**src/rtl/stage_pkg.sv**
```systemverilog
// Shared definitions for the stage_B -> stage_C pipeline example.
// Holds the output FSM encodings, the default data width and the handshake
// timing constants both stages are written against.
package stage_pkg;

  // Output FSM of stage_c: IDLE is always visited between two presented items.
  typedef enum logic [0:0] {
    IDLE    = 1'b0,
    PRESENT = 1'b1
  } out_state_t;

  // Default data width shared by stage_B and stage_C.
  localparam int unsigned STAGE_WIDTH_DEFAULT = 8;

  // Handshake timing: the consumer raises its capture acknowledge for exactly
  // one cycle; the producer keeps its ready high during that cycle and drops
  // it on the following edge; presented outputs are at least two cycles apart.
  localparam int unsigned ACK_PULSE_CYCLES    = 1;
  localparam int unsigned DIR_HOLD_AFTER_ACK  = 1;
  localparam int unsigned MIN_OUTPUT_SPACING  = 2;

endpackage

```
**src/rtl/stage_fifo.sv**
```systemverilog
// Small synchronous FIFO used by stage_c as its input buffer.
// rdata is a register loaded with the head entry on pop; level alone tells
// full and empty, and pointers wrap modulo DEPTH (a power of two).
module stage_fifo #(
  parameter int unsigned WIDTH = 8,
  parameter int unsigned DEPTH = 4
) (
  input  logic                       clk,
  input  logic                       reset,
  input  logic                       push,
  input  logic                       pop,
  input  logic [WIDTH-1:0]           wdata,
  output logic [WIDTH-1:0]           rdata,
  output logic [$clog2(DEPTH):0]     level
);

  localparam int unsigned AW = $clog2(DEPTH);
  localparam int unsigned LW = AW + 1;
  localparam logic [AW-1:0] PTR_ONE = AW'(1);
  localparam logic [LW-1:0] LVL_ONE = LW'(1);

  logic [WIDTH-1:0] mem_r [DEPTH];
  logic [AW-1:0]    wr_ptr_r;
  logic [AW-1:0]    rd_ptr_r;
  logic [LW-1:0]    level_r;
  logic [WIDTH-1:0] rdata_r;

  // Storage write: the entry at wr_ptr is overwritten on push.
  always_ff @(posedge clk or posedge reset) begin
    if (reset) begin
      for (int i = 0; i < int'(DEPTH); i++) begin
        mem_r[i] <= {WIDTH{1'b0}};
      end
    end else if (push) begin
      mem_r[wr_ptr_r] <= wdata;
    end
  end

  // Pointer, occupancy and read-register update; a pop reads the old head.
  always_ff @(posedge clk or posedge reset) begin
    if (reset) begin
      wr_ptr_r <= {AW{1'b0}};
      rd_ptr_r <= {AW{1'b0}};
      level_r  <= {LW{1'b0}};
      rdata_r  <= {WIDTH{1'b0}};
    end else begin
      if (push) begin
        wr_ptr_r <= wr_ptr_r + PTR_ONE;
      end
      if (pop) begin
        rd_ptr_r <= rd_ptr_r + PTR_ONE;
        rdata_r  <= mem_r[rd_ptr_r];
      end
      case ({push, pop})
        2'b10:   level_r <= level_r + LVL_ONE;
        2'b01:   level_r <= level_r - LVL_ONE;
        default: level_r <= level_r;
      endcase
    end
  end

  assign rdata = rdata_r;
  assign level = level_r;

endmodule

```
**src/rtl/stage_c.sv**
```systemverilog
// stage_c: consumer stage downstream of stage_B.
// Captures items over DIR/ack_prev into a FIFO, scales each by SCALE and
// presents it on DOR/ack_from_next. Build option STAGE_C_SATURATE_EN clamps
// the scaled value to all-ones instead of keeping its low WIDTH bits.
module stage_c
  import stage_pkg::*;
#(
  parameter int unsigned WIDTH = STAGE_WIDTH_DEFAULT,
  parameter int unsigned DEPTH = 4,
  parameter int unsigned SCALE = 2
) (
  input  logic                   clk,
  input  logic                   reset,
  input  logic                   DIR,
  input  logic [WIDTH-1:0]       data_in,
  output logic                   ack_prev,
  output logic                   DOR,
  output logic [WIDTH-1:0]       data_out,
  input  logic                   ack_from_next,
  output logic [$clog2(DEPTH):0] level
);

  localparam int unsigned LW = $clog2(DEPTH) + 1;
  localparam logic [LW-1:0] LVL_FULL = LW'(DEPTH);

  // Scale in double width, then reduce to WIDTH bits (clamp or wrap).
  function automatic logic [WIDTH-1:0] scale(input logic [WIDTH-1:0] x);
    logic [2*WIDTH-1:0] prod;
    prod = {{WIDTH{1'b0}}, x} * (2*WIDTH)'(SCALE);
`ifdef STAGE_C_SATURATE_EN
    if (prod > {{WIDTH{1'b0}}, {WIDTH{1'b1}}}) begin
      return {WIDTH{1'b1}};
    end else begin
      return prod[WIDTH-1:0];
    end
`else
    return prod[WIDTH-1:0];
`endif
  endfunction

  out_state_t       state_r;
  logic             ack_prev_r;
  logic             dor_r;
  logic             cap_s;
  logic             pop_s;
  logic [WIDTH-1:0] head_s;
  logic [LW-1:0]    level_s;

  // Capture and pop decisions; the !ack_prev guard stops a second capture
  // of the item the producer is still holding during the ack cycle.
  always_comb begin
    cap_s = 1'b0;
    pop_s = 1'b0;
    if (DIR && !ack_prev_r && (level_s < LVL_FULL)) begin
      cap_s = 1'b1;
    end else begin
      cap_s = 1'b0;
    end
    if ((state_r == IDLE) && (level_s != {LW{1'b0}})) begin
      pop_s = 1'b1;
    end else begin
      pop_s = 1'b0;
    end
  end

  stage_fifo #(
    .WIDTH(WIDTH),
    .DEPTH(DEPTH)
  ) u_fifo (
    .clk   (clk),
    .reset (reset),
    .push  (cap_s),
    .pop   (pop_s),
    .wdata (data_in),
    .rdata (head_s),
    .level (level_s)
  );

  // One-cycle acknowledge following each capture.
  always_ff @(posedge clk or posedge reset) begin
    if (reset) begin
      ack_prev_r <= 1'b0;
    end else begin
      ack_prev_r <= cap_s;
    end
  end

  // Output FSM: pop in IDLE, hold in PRESENT until downstream acknowledges.
  always_ff @(posedge clk or posedge reset) begin
    if (reset) begin
      state_r <= IDLE;
      dor_r   <= 1'b0;
    end else begin
      case (state_r)
        IDLE: begin
          if (pop_s) begin
            dor_r   <= 1'b1;
            state_r <= PRESENT;
          end else begin
            dor_r   <= 1'b0;
            state_r <= IDLE;
          end
        end
        PRESENT: begin
          if (ack_from_next) begin
            dor_r   <= 1'b0;
            state_r <= IDLE;
          end else begin
            dor_r   <= 1'b1;
            state_r <= PRESENT;
          end
        end
        default: begin
          dor_r   <= 1'b0;
          state_r <= IDLE;
        end
      endcase
    end
  end

  // data_out is built only from registers: the popped head and DOR, so it
  // changes on the pop edge together with DOR and reads 0 whenever DOR is 0.
  assign data_out = dor_r ? scale(head_s) : {WIDTH{1'b0}};
  assign ack_prev = ack_prev_r;
  assign DOR      = dor_r;
  assign level    = level_s;

endmodule

```
**config.mk**
```make
export PLATFORM = asap7
export DESIGN_NAME = stage_c
export DESIGN_NICKNAME = d
export VERILOG_FILES = /design/src/rtl/stage_pkg.sv /design/src/rtl/stage_fifo.sv /design/src/rtl/stage_c.sv
export SDC_FILE = /design/constraint.sdc
export NUM_CORES = 1
export LEC_CHECK = 0
export CORE_UTILIZATION = 55
export CORNER = WC
export DETAILED_ROUTE_END_ITERATION = 12
export DONT_BUFFER_PORTS = 1
export PLACE_DENSITY_LB_ADDON = 0.3
export SLEW_MARGIN = 20
export SYNTH_ARGS = -nofsm -noshare
export SYNTH_HDL_FRONTEND = slang
export SYNTH_SLANG_ARGS = --single-unit
```
**constraint.sdc**
```tcl
# times in ps, capacitances in fF
create_clock -name clk -period 400 [get_ports clk]
set_input_delay 40 -clock clk [delete_from_list [all_inputs] [get_ports clk]]
set_output_delay 40 -clock clk [all_outputs]
set_load 1 [all_outputs]
```
==> impl_metrics.yaml, run 1 <==
power:
  power.leakage_uw: 0.324
  total_power_uw: 505
  powerDensity_nw_per_um2: 13100
  vdd_drop_max_v: 0.00306
timing:
  slew_headroom_pct: 57.1
  tns_ps: 0
  period_share_pct: 97.8
  rsz0062_at_grt: "false"
  fmax_ghz: 2.56
  slew_violations: 0
  worstMarginPinSlew_ps: 137
  setup_viol: 0
  hold_viol_final: 0
  clock_skew_ps: 11.0
  period_needed_ps: 391
  setup_ws_ps: 8.94
routing:
  wl_m3_microns: 254
  postRouteAntennaNets: 0
  wl_per_cell_microns: 1.47
  wl_m4_microns: 45
  drc: 0
  vias: 2110
  drt_wl_total_microns: 519
  drt-pass1-iter-count: 2
  first_iter_violations: 24
  wl_m2_microns: 207
  vias_per_cell: 5.96
die:
  die-width_microns: 9.71
  dieArea_sq_um: 94.3
  rows: 28
  coreArea_sq_um: 58.0
  boundaryPins: 25
  start_util_pct: 56.4
  die_height_microns: 9.71
cts:
  clk_latency_ps: 86
  cts-root-buf: "BUFx2"
  htree_levels: 2
  cts_sinks: 44
  clk_pin_slew_ps: 67
  cts_tree: "built"
  cts_buffer_depth: 2
  cts_buffers: 5
placed_design:
  numPortBuffers: 0
  dp_hpwl_microns: 351
  gp_congestion: 0.544
  postPlaceCellArea_sq_um: 35.7
  place_ws_ps: 48.7
worst_hold_path:
  whs_path_depth: 4
  worstHoldStart: "DIR"
  holdPathEnd: "u_fifo.level[2]"
  min_path_type: "in2reg"
layout:
  area_growth_pct: 17.8
  final_util_pct: 66.4
  final_cell_area_sq_um: 38.5
  nets: 309
  drive_gt1_share_pct: 37.6
  diodes: 0
global_route:
  grt_start_max_net_pins: 26
  grt_pass1_vias: 1913
  overflow: 0
  use_m2_pct: 16.1
  grtUsagem4_pct: 2.19
  grt_pass1_wl_microns: 851
  m3_usage_pct: 13.3
  grt_usage_pct: 6.83
  grt_busiest_layer: "M2"
synth:
  ys_ff_latch: 44
  synthDistinctLibCells: 23
  netlist_instances: 220
  seq_area_frac_synth_pct: 51.0
  synth_area_sq_um: 32.7
  yosys_warnings: 1
  syn_avg_cell_area_sq_um: 0.149
critical_path:
  crit_fanout: 14
  critPathLaunchType: "register"
  reg2regPathDepth: 5
  crit_family: "simple AND/OR/NAND/NOR gates"
  crit_chain: "INVx2 -> OR4x2 -> NAND2x1 -> OA21x2 -> BUFx2"
  critPathKind: "reg2reg"
  ff2ff_setup_slack_ps: 9
  cp_slowest_cell: "DFFASRHQNx1"
  cp.buffers_inverters: 2
  cpPeakStageDelay_ps: 128
  crit_arrival_ps: 448
  required_ps: 457
  reg2reg_from: "ack_prev"
  r2r-end: "u_fifo.mem_r[19]"
  worstSetupEndpointType: "register"
job:
  maxCapViolations: 0
run_status:
  status: "finished, final reports clean"
==> metrics by stage <==
stage / hold slack, ps / instances
after global placement: 32.8 / 316
after floorplan: 32.5 / 263
after global routing: 1.16 / 354
final: 5.04 / 354
after detailed placement: 33.4 / 316
after CTS: 4.86 / 353
==> synthesized netlist by cell type <==
library cell	count	area share [%]
DFFASRHQNx1	44	51
NAND2x2	1	0.45
INVx2	3	0.54
TIELOx1	1	0.13
NAND3x1	1	0.49
NAND2x1	44	12
AO21x1	2	0.54
OA211x2	14	5.0
OR3x1	11	2.9
NOR2x1	7	1.9
AND2x2	3	0.80
BUFx3	3	0.80
OA21x2	36	11
OAI21x1	4	1.4
AND4x1	1	0.31
XNOR2x2	6	2.9
OR4x2	1	0.36
INVx1	27	3.6
BUFx2	5	1.1
TIEHIx1	1	0.13
BUFx12f	1	0.80
BUFx6f	3	1.3
AOI21x1	1	0.36
==> cell usage in the layout (no fill, tap or decap), drive strengths merged, types with 2 or more instances in the layout <==
| master | count |
|---|---|
| OAI21 | 4 |
| XNOR2 | 6 |
| AO21 | 2 |
| OA21 | 36 |
| NOR2 | 7 |
| TIEHI | 44 |
| AND2 | 3 |
| INV | 33 |
| OR3 | 11 |
| NAND2 | 45 |
| DFFASRHQN | 44 |
| BUF | 44 |
| OA211 | 14 |
==> flip-flops by register name, summed over array words and instances (netlist names) <==
name             count
u_fifo.mem_r        28
u_fifo.level         3
ack_prev             1
DOR                  1
u_fifo.wr_ptr_r      2
u_fifo.rdata         7
u_fifo.rd_ptr_r      2
==> layout make-up <==
class / instances / area (sq um)
Fill cell: 316 / 19.5
Clock inverter: 3 / 0.277
Multi-Input combinational cell: 132 / 13.2
Tie cell: 45 / 1.97
Clock buffer: 5 / 0.365
Timing Repair Buffer: 39 / 2.97
Inverter: 30 / 1.37
Tap cell: 56 / 1.63
Sequential cell: 44 / 16.7
==> cells by family after synthesis <==
kind of cell	share of synthesized area, %
other	0.268
xor gates and xnor gates	2.94
AOI/OAI and AO/OA	18.6
buffers and inverters	8.21
and+or+nand+nor	19.0
DFF	51.0
==> metal layers <==
| metal | vias up | part of all wire (%) |
|---|---|---|
| M1 | 811 | - |
| M2 | 1184 | 40 |
| M3 | 101 | 49 |
| M4 | 14 | 8.7 |
| M5 | 0 | 2.1 |
| M6 | 0 | 0 |
| M7 | - | 0 |
==> worst min-delay path, stage by stage <==
cell and delay [ps]:
BUFx2 27, AND4x1 29, OAI21x1 18, OAI21x1 12
==> report_power, final <==
group          internal (uW)  switching (uW)  leakage [uW]
clock network           13.7            35.3       0.00931
logic                    138             103         0.195
registers                176            38.6         0.120
==> what timing repair did <==
item | 4_1_cts | 5_1_grt
setup buffers | 0 | 0
hold endpoints to repair | 52 | 1
gates resized for setup | 0 | 0
hold buffers | 29 | 1
==> worst max path at each step <==
stage | from | end | slack, ps | cells after the start
after floorplan | u_fifo.level[2] | u_fifo.mem_r[16] | 58 | 6
after global placement | ack_prev | u_fifo.mem_r[21] | 49 | 4
after detailed placement | u_fifo.level[2] | u_fifo.rdata[5] | 49 | 4
after CTS | ack_prev | u_fifo.mem_r[21] | 14 | 5
after global routing | ack_prev | u_fifo.mem_r[19] | 2 | 5
final | ack_prev | u_fifo.mem_r[19] | 9 | 5
Power figures use the tool's default switching activity.
==> run 2: changes to the inputs <==
Settings changed: CORE_UTILIZATION 55 to 44.
==> run 2 against run 1 <==
Routed wire length down 1.3%. Power up 0.36%. Critical path depth up 1. Sequential cell count unchanged. First-iteration DRC count down 17%. Global-route usage down 0.93 points. Die area up 20%. Sequential power about the same. Largest cell class unchanged.
==> impl_metrics.yaml, run 2 (synthesized netlist as in run 1, its figures left out) <==
run_status:
  status: "finished, final reports clean"
power:
  vdd_drop_max_v: 0.00304
  powerDensity_nw_per_um2: 13100
  power.leakage_uw: 0.324
cts:
  cts_setup_buffers: 0
  cts_buffers: 5
  holdBufCountCts: 28
  cts_tree: "built"
  cts_sinks: 44
  cts_buffer_depth: 2
  clk_pin_slew_ps: 58
  htree_levels: 2
  cts-root-buf: "BUFx2"
  cts_resized: 0
  clk_latency_ps: 81
critical_path:
  cp_slowest_cell: "DFFASRHQNx1"
  worstSetupEndpointType: "register"
  crit_chain: "NAND3x1 -> OR3x1 -> BUFx3 -> NAND2x1 -> OA21x2 -> BUFx2"
  cpPeakStageDelay_ps: 125
  crit_fanout: 15
  critPathLaunchType: "register"
  required_ps: 452
  crit_arrival_ps: 440
  critPathKind: "reg2reg"
global_route:
  grt_busiest_layer: "M2"
  grt_pass1_vias: 1931
  grt_usage_pct: 5.90
  use_m2_pct: 12.8
  grt_start_max_net_pins: 26
  grt_pass1_wl_microns: 848
  overflow: 0
  grtUsagem4_pct: 1.85
  m3_usage_pct: 12.1
worst_hold_path:
  min_path_type: "in2reg"
layout:
  final_cell_area_sq_um: 38.7
  final_cell_mix: "44 x DFFASRHQNx1, 44 x TIEHIx1, 44 x NAND2x1"
  area_growth_pct: 18.2
  drive_gt1_share_pct: 37.4
  diodes: 0
  nets: 308
  largest_register_ffs: 28
  largest-register: "u_fifo.mem_r"
die:
  start_util_pct: 45.5
  die-width_microns: 10.6
  dieArea_sq_um: 113
  rows: 31
  die_height_microns: 10.6
  coreArea_sq_um: 71.9
  boundaryPins: 25
routing:
  drc: 0
  vias: 2015
  wl_m2_microns: 204
  wl_m4_microns: 33
  postRouteAntennaNets: 0
  drt_wl_total_microns: 512
  drt-pass1-iter-count: 2
  wl_m3_microns: 258
  wl_per_cell_microns: 1.43
  first_iter_violations: 20
  vias_per_cell: 5.61
job:
  maxCapViolations: 0
timing:
  rsz0062_at_grt: "false"
  hold_viol_final: 0
  setup_viol: 0
  worstMarginPinSlew_ps: 130
  clock_skew_ps: 9.14
  fmax_ghz: 2.58
  tns_ps: 0
  holdWs_ps: 8.84
  slew_headroom_pct: 59.4
  slew_violations: 0
  period_needed_ps: 388
  period_share_pct: 96.9
placed_design:
  numPortBuffers: 0
  postPlaceCellArea_sq_um: 35.9
  gp_congestion: 0.539
  dp_hpwl_microns: 359
[run 2: cell count changes in the layout (fill, tap and decap cells not counted), sizes merged]
cell,change
INV,-3
BUF,+2
[run 2: worst max-delay path, delay by kind of cell, from the launching register on]
kind | cells | cell delay, ps
flops | 1 | 125
compound gates | 1 | 34
buf+inv | 2 | 75
simple gates | 3 | 121
[run 2: where the power goes]
part           leakage [uW]  internal [uW]  switching (uW)
registers             0.120            176            38.1
clock network       0.00990           20.3            29.6
logic                 0.193            139             103
total                 0.324            336             170
[run 2: path summary, 6_finish.rpt]
check	endpoint	slack (ps)	depth (start not counted)	startpoint
max in group asynchronous	u_fifo.wr_ptr_r[1]	325	4	reset
setup / recovery	u_fifo.mem_r[1]	12	6	ack_prev
hold reg to reg	u_fifo.mem_r[6]	101	2	u_fifo.mem_r[6]
min in group asynchronous	u_fifo.mem_r[8]	21	4	reset
setup reg to reg	u_fifo.mem_r[1]	12	6	ack_prev
hold / removal	DOR	9	4	ack_from_next
[run 2: cell type report]
| type | count | area [sq um] |
|---|---|---|
| multi-input combinational | 132 | 13.2 |
| clock buffer | 8 | 0.685 |
| tap | 62 | 1.81 |
| fill | 418 | 33.2 |
| timing repair buffer | 38 | 2.90 |
| tie | 45 | 1.97 |
| sequential | 44 | 16.7 |
| inverter | 30 | 1.37 |
[run 2: per-stage QoR]
stage | instances | utilization, % | setup slack [ps] | total power, uW
6_report | 359 | 53.8 | 12.3 | 507
5_1_grt | 359 | 53.8 | 2.78 | 526
4_1_cts | 359 | 53.8 | 15.3 | 509
3_5_place_dp | 323 | 50.0 | 46.7 | 447
3_3_place_gp | 323 | 50.0 | 49.1 | 444
2_1_floorplan | 263 | - | 58.2 | 427
[run 2: routing by layer]
metal / part of all wire (%) / vias up
M1: - / 809
M2: 40 / 1138
M3: 50 / 54
M4: 6.4 / 14
M5: 3.1 / 0
M6: 0 / 0
M7: 0 / -
==> run 3: changes to the inputs <==
Settings changed: CAP_MARGIN set to 10.
Clock period 400 ps to 500 ps, I/O delays scaled along.
==> run 3 against run 2 <==
Count of clock-buffer cells in the layout did not move. First-iteration DRC count rose by 15%. Critical endpoint is now u_fifo.mem_r[4]. Power fell by 21%. Routed wire length rose by 0.59%.
==> impl_metrics.yaml, run 3 (synthesized netlist as in run 1, its figures left out) <==
job:
  maxCapViolations: 0
layout:
  nFillCells: 392
  area_growth_pct: 15.6
  drive_gt1_share_pct: 35.2
  multi_input_area_sq_um: 13.2
  layout.area.seq_sq_um: 16.7
  final_cell_mix: "44 x DFFASRHQNx1, 44 x TIEHIx1, 44 x NAND2x1"
  largest-register: "u_fifo.mem_r"
  largest_register_ffs: 28
  nets: 298
  diodes: 0
worst_hold_path:
  min_path_type: "in2async"
global_route:
  grt_busiest_layer: "M2"
  grt_pass1_wl_microns: 847
  grtUsagem4_pct: 1.63
  use_m2_pct: 13.0
  grt_start_max_net_pins: 35
  grt_usage_pct: 5.89
  m3_usage_pct: 12.0
  overflow: 0
  grt_pass1_vias: 1888
die:
  die-width_microns: 10.6
  coreArea_sq_um: 71.9
  dieArea_sq_um: 113
  start_util_pct: 45.5
  die_height_microns: 10.6
  rows: 31
  boundaryPins: 25
power:
  vdd_drop_max_v: 0.00222
  power.leakage_uw: 0.308
  powerDensity_nw_per_um2: 10500
cts:
  cts_buffer_depth: 2
  cts-root-buf: "BUFx2"
  htree_levels: 2
  clk_latency_ps: 81
  clk_pin_slew_ps: 61
  cts_sinks: 44
  cts_buffers: 5
  cts_setup_buffers: 0
  cts_tree: "built"
critical_path:
  critPathLaunchType: "register"
  critPathLaunch: "u_fifo.level[2]"
  reg2reg_from: "u_fifo.level[2]"
  critPathKind: "reg2reg"
  crit_arrival_ps: 481
  required_ps: 563
  worstSetupEndpointType: "register"
  crit_fanout: 15
placed_design:
  gp_congestion: 0.532
  numPortBuffers: 0
  dp_hpwl_microns: 358
  place_ws_ps: 110
routing:
  first_iter_violations: 23
  drc: 0
  drt-pass1-iter-count: 2
  wl_per_cell_microns: 1.48
  vias_per_cell: 5.87
  drt_wl_total_microns: 515
  vias: 2050
  postRouteAntennaNets: 0
timing:
  hold_viol_final: 0
  tns_ps: 0
  holdWs_ps: 13.7
  setup_viol: 0
  clock_skew_ps: 10.1
  worstMarginPinSlew_ps: 222
  rsz0062_at_grt: "false"
  slew_headroom_pct: 30.7
  period_needed_ps: 418
  slew_violations: 0
  setup_ws_ps: 81.7
  period_share_pct: 83.7
  fmax_ghz: 2.39
run_status:
  status: "finished, final reports clean"
-- run 3: cell type report --
cell class	count	area share, %
Clock buffer	8	1.81
Timing Repair Buffer	28	5.40
Inverter	30	3.63
Tap cell	62	4.78
Sequential cell	44	44.1
Tie cell	45	5.21
Multi-Input combinational cell	132	35.0
-- run 3: critical path, cell delays in order (launching register included) --
cell and delay, ps:
DFFASRHQNx1 130, NAND3x1 60, OR3x1 116, OA21x2 65
BUFx2 27
-- run 3: per-stage QoR --
step / utilization [%] / instance area [sq um] / power, uW / std cells
after detailed placement: 49.3 / 35.4 / 354 / 318
after global routing: 52.6 / 37.8 / 414 / 349
after global placement: 49.3 / 35.4 / 351 / 318
after CTS: 52.2 / 37.5 / 399 / 345
final: 52.6 / 37.8 / 398 / 349
after floorplan: - / 34.6 / 342 / 263
-- run 3: where the power goes --
part / internal [uW] / leakage (uW) / total, uW / switching, uW
clock network: 16.3 / 0.00990 / 40.3 / 24.0
registers: 141 / 0.120 / 171 / 29.8
logic: 106 / 0.178 / 187 / 80.8
total: 263 / 0.308 / 398 / 135
-- run 3: path summary, 6_finish.rpt --
kind / depth (start not counted) / endpoint / slack [ps]
setup / recovery: 4 / u_fifo.mem_r[4] / 82
hold / removal: 2 / u_fifo.level[2] / 14
setup reg to reg: 4 / u_fifo.mem_r[4] / 82
hold reg to reg: 2 / u_fifo.mem_r[9] / 101
max in group asynchronous: 3 / u_fifo.mem_r[5] / 332
min in group clk: 4 / DOR / 18
-- run 3: routing by layer --
layer | vias up | routed length, microns
M4 | 16 | 39
M2 | 1159 | 203
M6 | 0 | 0
M7 | - | 0
M5 | 0 | 15
M3 | 86 | 257
M1 | 789 | -
-- run 3: what timing repair did --
| action | 4_1_cts | 5_1_grt |
|---|---|---|
| resized for setup | 0 | 0 |
| hold buffers | 19 | 4 |
| endpoints found under the hold margin | 64 | 15 |
